File: src/rtl/fib_isa_pkg.sv
// rtl/fib_isa_pkg.sv - shared ISA constants, instruction word and sequencer state
// FIB_STORE_EN selects the 5-word loop body (STORE R1 inside the loop).
package fib_isa_pkg;

  localparam int OP_W  = 3;
  localparam int REG_W = 2;

  typedef logic [OP_W-1:0]  op_t;
  typedef logic [REG_W-1:0] reg_t;

  localparam op_t OP_NOOP  = 3'b000;
  localparam op_t OP_SET   = 3'b001;
  localparam op_t OP_INC   = 3'b010;
  localparam op_t OP_DEC   = 3'b011;
  localparam op_t OP_LOAD  = 3'b100;
  localparam op_t OP_STORE = 3'b101;
  localparam op_t OP_ADD   = 3'b110;
  localparam op_t OP_COPY  = 3'b111;

  localparam reg_t R0 = 2'd0;
  localparam reg_t R1 = 2'd1;
  localparam reg_t R2 = 2'd2;
  localparam reg_t R3 = 2'd3;

  typedef struct packed {
    op_t  op;
    reg_t opr1;
    reg_t opr2;
  } instr_t;

  typedef enum logic [2:0] {
    ST_IDLE,
    ST_PRE,
    ST_BODY,
    ST_TAIL,
    ST_FIN
  } seq_state_t;

  localparam int PRE_LEN = 4;
`ifdef FIB_STORE_EN
  localparam int BODY_LEN = 5;
`else
  localparam int BODY_LEN = 4;
`endif

  function automatic instr_t mk_instr(op_t op, reg_t opr1, reg_t opr2);
    instr_t w;
    w.op   = op;
    w.opr1 = opr1;
    w.opr2 = opr2;
    return w;
  endfunction

endpackage

File: src/rtl/fib_instr_seq_if.sv
// rtl/fib_instr_seq_if.sv - valid/ready instruction word channel toward decode
interface fib_instr_seq_if #(
  parameter int SIZE = 4
);
  logic            instr_valid;
  logic            instr_ready;
  logic [SIZE-2:0] op_code;
  logic [SIZE-3:0] Opr1;
  logic [SIZE-3:0] Opr2;

  modport master (
    output instr_valid,
    output op_code,
    output Opr1,
    output Opr2,
    input  instr_ready
  );

  modport slave (
    input  instr_valid,
    input  op_code,
    input  Opr1,
    input  Opr2,
    output instr_ready
  );
endinterface

File: src/rtl/fib_prog_rom.sv
// rtl/fib_prog_rom.sv - combinational (state, slot) to instruction word lookup
// FIB_STORE_EN adds STORE R1 as body slot 4 and removes the tail store.
module fib_prog_rom
  import fib_isa_pkg::*;
(
  input  seq_state_t  i_state,
  input  logic [2:0]  i_slot,
  output instr_t      o_instr
);

  always_comb begin
    o_instr = mk_instr(OP_NOOP, R0, R0);
    case (i_state)
      ST_PRE: begin
        case (i_slot)
          3'd0:    o_instr = mk_instr(OP_LOAD, R3, R0);
          3'd1:    o_instr = mk_instr(OP_SET,  R1, R0);
          3'd2:    o_instr = mk_instr(OP_SET,  R0, R0);
          3'd3:    o_instr = mk_instr(OP_DEC,  R0, R0);
          default: o_instr = mk_instr(OP_NOOP, R0, R0);
        endcase
      end
      ST_BODY: begin
        case (i_slot)
          3'd0:    o_instr = mk_instr(OP_COPY,  R2, R1);
          3'd1:    o_instr = mk_instr(OP_ADD,   R1, R0);
          3'd2:    o_instr = mk_instr(OP_COPY,  R0, R2);
          3'd3:    o_instr = mk_instr(OP_DEC,   R3, R0);
`ifdef FIB_STORE_EN
          3'd4:    o_instr = mk_instr(OP_STORE, R1, R0);
`endif
          default: o_instr = mk_instr(OP_NOOP,  R0, R0);
        endcase
      end
`ifndef FIB_STORE_EN
      ST_TAIL: o_instr = mk_instr(OP_STORE, R1, R0);
`endif
      default: o_instr = mk_instr(OP_NOOP, R0, R0);
    endcase
  end

endmodule

File: src/rtl/fib_instr_seq.sv
// rtl/fib_instr_seq.sv - Fibonacci program sequencer: preamble, N loop bodies, tail
// FIB_STORE_EN: store every term inside the loop instead of once in the tail.
module fib_instr_seq
  import fib_isa_pkg::*;
#(
  parameter int SIZE  = 4,
  parameter int CNT_W = 8
) (
  input  logic              clk,
  input  logic              rst_n,
  input  logic              start,
  input  logic [CNT_W-1:0]  iter_cnt,
  fib_instr_seq_if.master   bus,
  output logic              busy,
  output logic              done
);

  seq_state_t        r_state;
  logic [2:0]        r_slot;
  logic [CNT_W-1:0]  r_cnt;
  logic              r_valid;
  logic              r_busy;
  logic              r_done;
  instr_t            r_instr;

  seq_state_t        w_nxt_state;
  logic [2:0]        w_nxt_slot;
  logic [CNT_W-1:0]  w_nxt_cnt;
  logic              w_nxt_valid;
  logic              w_nxt_busy;
  logic              w_nxt_done;
  logic              w_load;
  logic              w_finish;
  logic              w_xfer;
  instr_t            w_rom_instr;

  assign w_xfer = r_valid && bus.instr_ready;

  // The ROM is addressed by the next position so the word lands in r_instr
  // on the same edge that the position advances.
  fib_prog_rom u_rom (
    .i_state (w_nxt_state),
    .i_slot  (w_nxt_slot),
    .o_instr (w_rom_instr)
  );

  always_comb begin
    w_nxt_state = r_state;
    w_nxt_slot  = r_slot;
    w_nxt_cnt   = r_cnt;
    w_nxt_valid = r_valid;
    w_nxt_busy  = r_busy;
    w_nxt_done  = 1'b0;
    w_load      = 1'b0;
    w_finish    = 1'b0;
    case (r_state)
      ST_IDLE: begin
        if (start) begin
          w_nxt_state = ST_PRE;
          w_nxt_slot  = 3'd0;
          w_nxt_cnt   = iter_cnt;
          w_nxt_valid = 1'b1;
          w_nxt_busy  = 1'b1;
          w_load      = 1'b1;
        end
      end
      ST_PRE: begin
        if (w_xfer) begin
          w_load = 1'b1;
          if (r_slot == 3'(PRE_LEN - 1)) begin
            w_nxt_slot = 3'd0;
            if (r_cnt != '0) w_nxt_state = ST_BODY;
            else             w_finish    = 1'b1;
          end else begin
            w_nxt_slot = r_slot + 3'd1;
          end
        end
      end
      ST_BODY: begin
        if (w_xfer) begin
          w_load = 1'b1;
          if (r_slot == 3'(BODY_LEN - 1)) begin
            w_nxt_slot = 3'd0;
            w_nxt_cnt  = r_cnt - CNT_W'(1);
            if (r_cnt == CNT_W'(1)) w_finish = 1'b1;
          end else begin
            w_nxt_slot = r_slot + 3'd1;
          end
        end
      end
      ST_TAIL: begin
        if (w_xfer) begin
          w_load      = 1'b1;
          w_nxt_state = ST_FIN;
          w_nxt_valid = 1'b0;
          w_nxt_busy  = 1'b0;
          w_nxt_done  = 1'b1;
        end
      end
      ST_FIN: begin
        w_nxt_state = ST_IDLE;
      end
      default: begin
        w_nxt_state = ST_IDLE;
        w_nxt_valid = 1'b0;
        w_nxt_busy  = 1'b0;
      end
    endcase
    if (w_finish) begin
`ifdef FIB_STORE_EN
      w_nxt_state = ST_FIN;
      w_nxt_valid = 1'b0;
      w_nxt_busy  = 1'b0;
      w_nxt_done  = 1'b1;
`else
      w_nxt_state = ST_TAIL;
`endif
    end
  end

  always_ff @(posedge clk or negedge rst_n) begin
    if (!rst_n) begin
      r_state <= ST_IDLE;
      r_slot  <= 3'd0;
      r_cnt   <= '0;
      r_valid <= 1'b0;
      r_busy  <= 1'b0;
      r_done  <= 1'b0;
      r_instr <= mk_instr(OP_NOOP, R0, R0);
    end else begin
      r_state <= w_nxt_state;
      r_slot  <= w_nxt_slot;
      r_cnt   <= w_nxt_cnt;
      r_valid <= w_nxt_valid;
      r_busy  <= w_nxt_busy;
      r_done  <= w_nxt_done;
      if (w_load) r_instr <= w_rom_instr;
    end
  end

  assign bus.instr_valid = r_valid;
  assign bus.op_code     = (SIZE-1)'(r_instr.op);
  assign bus.Opr1        = (SIZE-2)'(r_instr.opr1);
  assign bus.Opr2        = (SIZE-2)'(r_instr.opr2);
  assign busy            = r_busy;
  assign done            = r_done;

endmodule
File: src/flat_wrapper.sv
// flat-port wrapper written by rule: the top's interface ports become plain ports
module fib_instr_seq_flat import fib_isa_pkg::*;
#(
  parameter int SIZE  = 4,
  parameter int CNT_W = 8
)
  (clk, rst_n, start, iter_cnt, busy, done, bus_instr_valid, bus_op_code, bus_Opr1, bus_Opr2, bus_instr_ready);
  fib_instr_seq_if #(.SIZE(SIZE)) bus_i ();
  input  logic clk;
  input  logic rst_n;
  input  logic start;
  input  logic [CNT_W-1:0] iter_cnt;
  output logic busy;
  output logic done;
  output wire logic [$bits(bus_i.instr_valid)-1:0] bus_instr_valid;
  output wire logic [$bits(bus_i.op_code)-1:0] bus_op_code;
  output wire logic [$bits(bus_i.Opr1)-1:0] bus_Opr1;
  output wire logic [$bits(bus_i.Opr2)-1:0] bus_Opr2;
  input wire logic [$bits(bus_i.instr_ready)-1:0] bus_instr_ready;
  assign bus_instr_valid = bus_i.instr_valid;
  assign bus_op_code = bus_i.op_code;
  assign bus_Opr1 = bus_i.Opr1;
  assign bus_Opr2 = bus_i.Opr2;
  assign bus_i.instr_ready = bus_instr_ready;
  fib_instr_seq #(.SIZE(SIZE), .CNT_W(CNT_W)) u_core (.clk(clk), .rst_n(rst_n), .start(start), .iter_cnt(iter_cnt), .bus(bus_i), .busy(busy), .done(done));
endmodule
File: config.mk
export PLATFORM = asap7
export DESIGN_NAME = fib_instr_seq_flat
export DESIGN_NICKNAME = d
export VERILOG_FILES = /design/src/rtl/fib_isa_pkg.sv /design/src/rtl/fib_instr_seq_if.sv /design/src/rtl/fib_prog_rom.sv /design/src/rtl/fib_instr_seq.sv /design/src/flat_wrapper.sv
export SDC_FILE = /design/constraint.sdc
export NUM_CORES = 1
export LEC_CHECK = 0
export ABC_AREA = 1
export BUFFER_PORTS_ARGS = -buffer_cell BUFx3_ASAP7_75t_R
export CAP_MARGIN = 20
export CORE_ASPECT_RATIO = 1.75
export CORE_UTILIZATION = 50
export CORNER = TC
export DETAILED_ROUTE_END_ITERATION = 10
export PLACE_DENSITY_LB_ADDON = 0.1
export SYNTH_ARGS = -nofsm -noshare
export SYNTH_HDL_FRONTEND = slang
export SYNTH_HIERARCHICAL = 1
export SYNTH_MINIMUM_KEEP_SIZE = 0
export SYNTH_SLANG_ARGS = --single-unit
File: constraint.sdc
# times in ps, capacitances in fF
create_clock -name clk -period 420 [get_ports clk]
set_clock_uncertainty 10 [all_clocks]
set_input_delay 42 -clock clk [delete_from_list [all_inputs] [get_ports clk]]
set_output_delay 42 -clock clk [all_outputs]
set_load 1 [all_outputs]
==> flow_metrics.env, run 1 <==
export IMPL_yosys_area_top_type="DFFASRHQNx1"
export IMPL_reg2reg_depth=12
export IMPL_postSynthCellCount=195
export IMPL_ios=22
export IMPL_grt_overflow=0
export IMPL_worstSkewPairLatency_ps=48
export IMPL_core_um2=48.6
export IMPL_rrSetupSlack_ps=32
export IMPL_synth_fa_ha_area_frac=0
export IMPL_synthSimpleGateAreaFrac=0.348
export IMPL_via_per_inst=5.30
export IMPL_max_freq_mhz=2570
export IMPL_start_util=0.518
export IMPL_clkTransAtPathRegs_ps=38
export IMPL_p_per_area_nw_per_um2=15700
export IMPL_final_max_slew_viol_count=0
export IMPL_leakage_nw=20.5
export IMPL_die_w_um=7.36
export IMPL_design_area_um2=30.1
export IMPL_drive_above_1_share=0.314
export IMPL_tns_ps=0
export IMPL_wirelength_um=424
export IMPL_setup_worst_path_class="flop to flop"
export IMPL_yosysSeqAreaShare=0.332
export IMPL_vdd_ir_drop_max_mv=4.86
export IMPL_cp_start_kind="flop"
export IMPL_syn_avg_cell_area_um2=0.129
export IMPL_reg2reg_from="u_core/done"
export IMPL_ys_types=29
export IMPL_wl_per_cell_um=1.37
export IMPL_dr_pass1_iters=2
export IMPL_fillCellCount=292
export IMPL_final_common_cell="NAND2x1"
export IMPL_min_path_type="input port to flop"
export IMPL_syn_area_um2=25.2
export IMPL_hold_end="u_core/busy"
export IMPL_period_needed_ps=388
export IMPL_cts_root_buf="BUFx2"
export IMPL_drt_iter0_markers=23
export IMPL_grt_setup_unrepaired="no"
export IMPL_grt_first_pass_wirelength_um=726
export IMPL_area_delta_synth_final_pct=19.8
export IMPL_fin_nets=255
export IMPL_synth_compound_area_frac=0.208
export IMPL_drc=0
export IMPL_clock_sinks=22
export IMPL_worst_path_max_fanout=12
export IMPL_status="finished clean"
export IMPL_port_buffer_count=21
export IMPL_vias=1643
export IMPL_synth_area_top_cells="DFFASRHQNx1 33%, NAND2x1 11%, OAI21x1 7.9%"
export IMPL_drv_cap=0
export IMPL_placed_cell_area_um2=29.4
export IMPL_crit_required_ps=443
export IMPL_tightest_slew_ps=122
export IMPL_post_synth_top_area_fraction=0.332
export IMPL_globalplace_congestion=0.532
export IMPL_num_rows=34
export IMPL_hold_viol=0
export IMPL_synth_xor_area_frac=0.0255
export IMPL_setup_violations=0
export IMPL_fin_util=0.620
export IMPL_synth_comb_area_leader="simple AND/OR/NAND/NOR gates"
export IMPL_slew_limit_headroom=0.620
export IMPL_arrival_ps=411
export IMPL_ys_ff_latch=22
export IMPL_cts_tree="built"
export IMPL_yosysWarnings=34
export IMPL_die_area_um2=83.8
export IMPL_r2r_end="u_core/bus.Opr1[0]"
export IMPL_cts_buffers=3
export IMPL_worstHoldPathCells=3
export IMPL_n_antenna_cell=0
export IMPL_cts_buffer_depth=2
export IMPL_grt_max_degree=23
export IMPL_hpwlAfterDp_um=352
export IMPL_die_y_um=11.4
export IMPL_hold_slack_ps=6.48
export IMPL_drtAntennaViolNets=0
export IMPL_grt_total_usage=0.0694
export IMPL_fin_crit_sh=0.925
export IMPL_grt_pass1_vias=1721
export IMPL_ctsHtreeMaxLevel=1
export IMPL_cp_end_kind="flop"
export IMPL_worstHoldStart="start"
export IMPL_final_cell_mix="32 x NAND2x1, 23 x INVx1, 22 x BUFx3, 22 x DFFASRHQNx1, 22 x TIEHIx1"
-- through the flow --
stage	setup WS [ps]	std cells	power, W
global placement	44.9	301	0.000440
global route	14.9	310	0.000493
CTS	33.2	310	0.000476
finish	31.6	310	0.000472
floorplan	58.2	216	0.000400
detailed placement	40.7	301	0.000441
-- cells by family after synthesis --
group                     Yosys count
xor gates and xnor gates            4
other                               1
AOI/OAI and AO/OA                  47
and+or+nand+nor                    85
buffers and inverters              36
DFF                                22
-- where the power goes --
part | switching, W | internal, W | leakage [nW] | total, W
Sequential | 0.0000306 | 0.0000986 | 3.76 | 0.000129
Combinational | 0.000178 | 0.000131 | 16.3 | 0.000309
Clock | 0.0000189 | 0.0000154 | 0.443 | 0.0000343
-- worst max-delay path: stages, from the launching register on --
cell and delay (ps):
DFFASRHQNx1 95, NAND2x2 33, NOR2x2 37, NOR2x1 30
INVx1 15, AOI21x1 19, NOR2x1 24, INVx2 19
NAND2x1 15, NOR2x2 18, NAND2x1 15, NAND2x2 16
OA21x2 22
-- layer usage --
layer  global-route usage  routed length (µm)  up-vias
M1                      -                   -      685
M2                  0.119                 132      897
M3                  0.172                 261       40
M4                 0.0104                  12       21
M5                 0.0272                  18        0
M6                      0                   0        0
M7                      0                   0        -
-- flip-flops by register name, indices dropped and copies added, names as in the netlist --
register	count
u_core/done	1
u_core/bus.Opr2	2
u_core/r_state	2
u_core/busy	1
u_core/r_cnt	8
u_core/bus.op_code	3
u_core/bus.Opr1	2
u_core/r_slot	3
-- Yosys cell counts --
cell type    instances
OA21x2              10
INVx1               23
INVx2                4
AND4x1               2
XNOR2x2              1
TIEHIx1              1
BUFx4f               2
INVx3                3
OAI21x1             17
OR3x1                2
NOR2x2               8
XOR2x2               3
NOR2x1              19
INVx4                1
BUFx6f               2
AOI211x1             1
NOR3x1               3
AND2x2               1
DFFASRHQNx1         22
AND3x1               6
AO21x2               4
BUFx2                1
NAND2x1             32
AO21x1               5
OR2x2                2
NAND2x2              8
NAND3x1              2
OAI22x1              1
AOI21x1              9
-- final cells by class --
| type | count | area (µm²) | area share |
|---|---|---|---|
| sequential | 22 | 8.34 | 0.277 |
| inverter | 31 | 1.55 | 0.0513 |
| tie | 22 | 0.962 | 0.0319 |
| tap | 68 | 1.98 | 0.0658 |
| clock buffer | 4 | 0.394 | 0.0131 |
| timing repair buffer | 27 | 2.29 | 0.0760 |
| multi-input combinational | 136 | 14.6 | 0.485 |
-- worst max path at each step --
| stage | start | to | slack, ps | cells past startpoint |
|---|---|---|---|---|
| floorplan | u_core/done | u_core/bus.op_code[0] | 58 | 10 |
| global placement | u_core/done | u_core/bus.op_code[0] | 45 | 9 |
| detailed placement | u_core/done | u_core/bus.op_code[0] | 41 | 9 |
| CTS | u_core/done | u_core/bus.op_code[0] | 33 | 9 |
| global route | u_core/done | u_core/bus.Opr1[0] | 15 | 12 |
| finish | u_core/done | u_core/bus.Opr1[0] | 32 | 12 |
-- timing repair --
action                     in CTS  in global routing
setup buffers                   0                  0
setup endpoints to repair       0                  0
hold endpoints to repair       25                  0
resized for setup               0                  0
hold buffers                    5                  0
No activity file was read; power rests on OpenSTA's default activity.
==> run 2: changes to the inputs <==
==> constraint.sdc (replaced) <==
# times in ps, capacitances in fF
create_clock -name clk -period 400 [get_ports clk]
set_clock_uncertainty 10 [all_clocks]
set_input_delay 40 -clock clk [delete_from_list [all_inputs] [get_ports clk]]
set_output_delay 40 -clock clk [all_outputs]
set_load 1 [all_outputs]
==> flow_metrics.env, run 2 (same netlist as run 1, synthesis figures left out) <==
export IMPL_drive_above_1_share=0.322
export IMPL_rrSetupSlack_ps=22
export IMPL_slew_limit_headroom=0.614
export IMPL_vdd_ir_drop_max_mv=5.52
export IMPL_top_register="u_core/r_cnt"
export IMPL_tns_ps=0
export IMPL_cts_tree="built"
export IMPL_grt_first_pass_wirelength_um=690
export IMPL_cp_start_kind="flop"
export IMPL_setup_violations=0
export IMPL_max_freq_mhz=2650
export IMPL_total_power_w=0.000492
export IMPL_wl_per_cell_um=1.31
export IMPL_drt_iter0_markers=6
export IMPL_worstSkewPairLatency_ps=48
export IMPL_core_um2=48.6
export IMPL_clock_sinks=22
export IMPL_cts_buffer_depth=2
export IMPL_grt_setup_unrepaired="no"
export IMPL_via_per_inst=5.31
export IMPL_fin_nets=258
export IMPL_num_rows=34
export IMPL_worst_path_max_fanout=6
export IMPL_die_area_um2=83.8
export IMPL_start_util=0.518
export IMPL_hold_viol=0
export IMPL_port_buffer_count=21
export IMPL_period_needed_ps=378
export IMPL_grt_max_degree=23
export IMPL_cp_cell_sequence="INVx1 > AND3x1 > NOR2x1 > AO21x1 > OAI22x1 > NOR2x2 > OR3x1 > NAND2x2 > OA21x2"
export IMPL_n_antenna_cell=0
export IMPL_p_per_area_nw_per_um2=16200
export IMPL_die_y_um=11.4
export IMPL_tightest_slew_ps=123
export IMPL_critPathSlowestCell="DFFASRHQNx1"
export IMPL_final_cell_mix="32 x NAND2x1, 25 x BUFx3, 23 x INVx1"
export IMPL_largest_reg_flops=8
export IMPL_drtAntennaViolNets=0
export IMPL_globalplace_congestion=0.538
export IMPL_final_max_slew_viol_count=0
export IMPL_area_delta_synth_final_pct=20.5
export IMPL_cts_setup_buffers=0
export IMPL_die_w_um=7.36
export IMPL_ctsHtreeMaxLevel=1
export IMPL_hpwlAfterDp_um=343
export IMPL_vias=1661
export IMPL_drc=0
export IMPL_wirelength_um=409
export IMPL_min_path_type="input port to flop"
export IMPL_ios=22
export IMPL_leakage_nw=20.8
export IMPL_grt_pass1_vias=1650
export IMPL_dr_pass1_iters=2
export IMPL_status="finished clean"
export IMPL_cts_buffers=3
export IMPL_cts_root_buf="BUFx2"
export IMPL_grt_total_usage=0.0653
export IMPL_final_common_cell="NAND2x1"
export IMPL_cp_end_kind="flop"
export IMPL_clkTransAtPathRegs_ps=39
export IMPL_grt_overflow=0
export IMPL_setup_worst_path_class="flop to flop"
export IMPL_arrival_ps=402
export IMPL_max_stage_delay_ps=78
export IMPL_drv_cap=0
export IMPL_crit_required_ps=424
export IMPL_fin_crit_sh=0.945
## run 2: metrics by stage
step | std cells | utilization | hold WS (ps) | worst slack, ps | area [µm²]
final | 313 | 0.624 | 3.02 | 22.1 | 30.3
after global placement | 304 | 0.610 | 39.0 | 33.5 | 29.6
after CTS | 313 | 0.624 | 1.42 | 21.3 | 30.3
after floorplan | 216 | - | 8.84 | 38.2 | 26.1
after detailed placement | 304 | 0.610 | 38.7 | 29.7 | 29.6
after global routing | 313 | 0.624 | 3.65 | 10.3 | 30.3
## run 2: final cells by class
cell class,instances,area (µm²)
Clock buffer,3,0.219
Clock inverter,1,0.0729
Tap cell,68,1.98
Inverter,31,1.55
Multi-Input combinational cell,136,14.6
Sequential cell,22,8.34
Timing Repair Buffer,30,2.55
Tie cell,22,0.962
Fill cell,324,18.3
## run 2: what timing repair did
item	4_1_cts	5_1_grt
resized for setup	0	0
hold buffers	5	0
hold endpoints to repair	25	0
## run 2: critical path: cells and delay by family (launching register included)
kind                   cells  cell delay, ps
and+or+nand+nor            5             154
buffers and inverters      1              32
DFF                        1              78
AOI/OAI and AO/OA          3              87
## run 2: per-layer routing
metal | vias to the layer above | wire [µm] | track usage
M7 | - | 0 | 0
M6 | 0 | 0 | 0
M5 | 0 | 15 | 0.0222
M4 | 19 | 16 | 0.0109
M3 | 49 | 252 | 0.161
M2 | 902 | 125 | 0.116
M1 | 691 | - | -
## run 2: worst paths after layout
check	cells past startpoint	to	start
max	9	u_core/bus.op_code[0]	u_core/r_state[0]
min	3	u_core/busy	start
max reg2reg	9	u_core/bus.op_code[0]	u_core/r_state[0]
min reg2reg	1	u_core/busy	u_core/busy
max in group asynchronous	3	u_core/r_slot[2]	rst_n
min in group asynchronous	3	u_core/r_cnt[1]	rst_n
## run 2: power breakdown
| part | switching (W) | leakage, nW | internal [W] |
|---|---|---|---|
| combinational | 0.000187 | 16.8 | 0.000140 |
| clock | 0.0000207 | 0.281 | 0.00000886 |
| sequential | 0.0000315 | 3.76 | 0.000103 |
| total | 0.000239 | 20.8 | 0.000253 |
==> run 3: changes to the inputs <==
--- a/config.mk
+++ b/config.mk
@@ -8,7 +8,7 @@
 export ABC_AREA = 1
 export BUFFER_PORTS_ARGS = -buffer_cell BUFx3_ASAP7_75t_R
 export CAP_MARGIN = 20
-export CORE_ASPECT_RATIO = 1.75
+export CORE_ASPECT_RATIO = 2
 export CORE_UTILIZATION = 50
 export CORNER = TC
 export DETAILED_ROUTE_END_ITERATION = 10
==> flow_metrics.env, run 3 (same netlist as run 1, synthesis figures left out) <==
export IMPL_wirelength_um=417
export IMPL_grt_setup_unrepaired="no"
export IMPL_hpwlAfterDp_um=348
export IMPL_slew_limit_headroom=0.600
export IMPL_grt_first_pass_wirelength_um=743
export IMPL_setup_violations=0
export IMPL_area_delta_synth_final_pct=20.9
export IMPL_top_register="u_core/r_cnt"
export IMPL_largest_reg_flops=8
export IMPL_cp_start_kind="flop"
export IMPL_hold_slack_ps=2.68
export IMPL_die_w_um=7.02
export IMPL_final_max_slew_viol_count=0
export IMPL_die_area_um2=84.4
export IMPL_final_cell_mix="32 x NAND2x1, 25 x BUFx3, 23 x INVx1"
export IMPL_fin_crit_sh=0.942
export IMPL_tightest_slew_ps=128
export IMPL_arrival_ps=402
export IMPL_ctsHtreeMaxLevel=1
export IMPL_ios=22
export IMPL_via_per_inst=5.35
export IMPL_min_path_type="input port to flop"
export IMPL_leakage_nw=20.7
export IMPL_post_cts_resize_count=0
export IMPL_status="finished clean"
export IMPL_cts_root_buf="BUFx2"
export IMPL_cts_buffer_depth=2
export IMPL_drc=0
export IMPL_setup_worst_path_class="flop to flop"
export IMPL_clock_sinks=22
export IMPL_fillCellCount=292
export IMPL_dr_pass1_iters=2
export IMPL_vias=1697
export IMPL_globalplace_congestion=0.570
export IMPL_fin_ws_ps=23.0
export IMPL_cts_setup_buffers=0
export IMPL_die_y_um=12.0
export IMPL_wl_per_cell_um=1.32
export IMPL_hold_viol=0
export IMPL_cts_tree="built"
export IMPL_port_buffer_count=21
export IMPL_p_per_area_nw_per_um2=16300
export IMPL_crit_required_ps=425
export IMPL_drt_iter0_markers=28
export IMPL_vdd_ir_drop_max_mv=5.37
export IMPL_max_freq_mhz=2650
export IMPL_grt_overflow=0
export IMPL_drtAntennaViolNets=0
export IMPL_multi_input_area_um2=14.6
export IMPL_drive_above_1_share=0.322
export IMPL_num_rows=36
export IMPL_ctsHoldBuffers=5
export IMPL_grt_pass1_vias=1758
export IMPL_period_needed_ps=377
export IMPL_n_antenna_cell=0
export IMPL_tns_ps=0
export IMPL_clkTransAtPathRegs_ps=40
export IMPL_cp_end_kind="flop"
export IMPL_drv_cap=0
export IMPL_grt_max_degree=23
export IMPL_worstSkewPairLatency_ps=49
export IMPL_grt_total_usage=0.0660
export IMPL_fin_nets=258
export IMPL_worst_path_max_fanout=6
export IMPL_start_util=0.521
export IMPL_cts_buffers=3
export IMPL_register_area_um2=8.34
export IMPL_final_common_cell="NAND2x1"
export IMPL_total_power_w=0.000495
export IMPL_place_ws_ps=30.6
export IMPL_core_um2=48.3
## run 3: cell counts in the layout (fill, tap and decap cells not counted)
Identical to the previous run, type by type.
## run 3: path summary, 6_finish.rpt
check                                   from                    end  slack [ps]  depth (start not counted)
max                        u_core/r_state[0]  u_core/bus.op_code[0]          23                          9
min                                    start            u_core/busy           3                          3
max reg2reg                u_core/r_state[0]  u_core/bus.op_code[0]          23                          9
min reg2reg                      u_core/busy            u_core/busy          55                          1
max in group asynchronous              rst_n        u_core/r_cnt[0]         335                          3
min in group asynchronous              rst_n        u_core/r_cnt[6]          14                          3
## run 3: per-layer routing
layer  up-vias  global-route usage  routed length, µm
M2         937               0.122                132
M5           0              0.0218                 14
M1         691                   -                  -
M3          52               0.159                255
M4          17              0.0113                 15
M6           0                   0                  0
M7           -                   0                  0
## run 3: layout make-up
class                      instances  area share
clock buffer                       3     0.00719
sequential                        22       0.274
tie                               22      0.0316
timing repair buffer              30      0.0839
clock inverter                     1     0.00240
inverter                          31      0.0508
tap                               72      0.0690
multi-input combinational        136       0.481
## run 3: worst max-delay path, stage by stage (launching register included)
cell and delay [ps]:
DFFASRHQNx1 78, INVx1 32, AND3x1 46, NOR2x1 27
AO21x1 29, OAI22x1 37, NOR2x2 27, OR3x1 40
NAND2x2 15, OA21x2 22
## run 3: per-stage QoR
stage	util	area [µm²]	instances
floorplan	-	26.1	216
global placement	0.616	29.8	308
detailed placement	0.616	29.8	308
CTS	0.630	30.4	317
global route	0.630	30.4	317
finish	0.630	30.4	317
## run 3: power breakdown
part           internal, W  leakage (nW)  switching, W
combinational     0.000142          16.7      0.000188
clock           0.00000887         0.281     0.0000213
sequential        0.000103          3.76     0.0000322
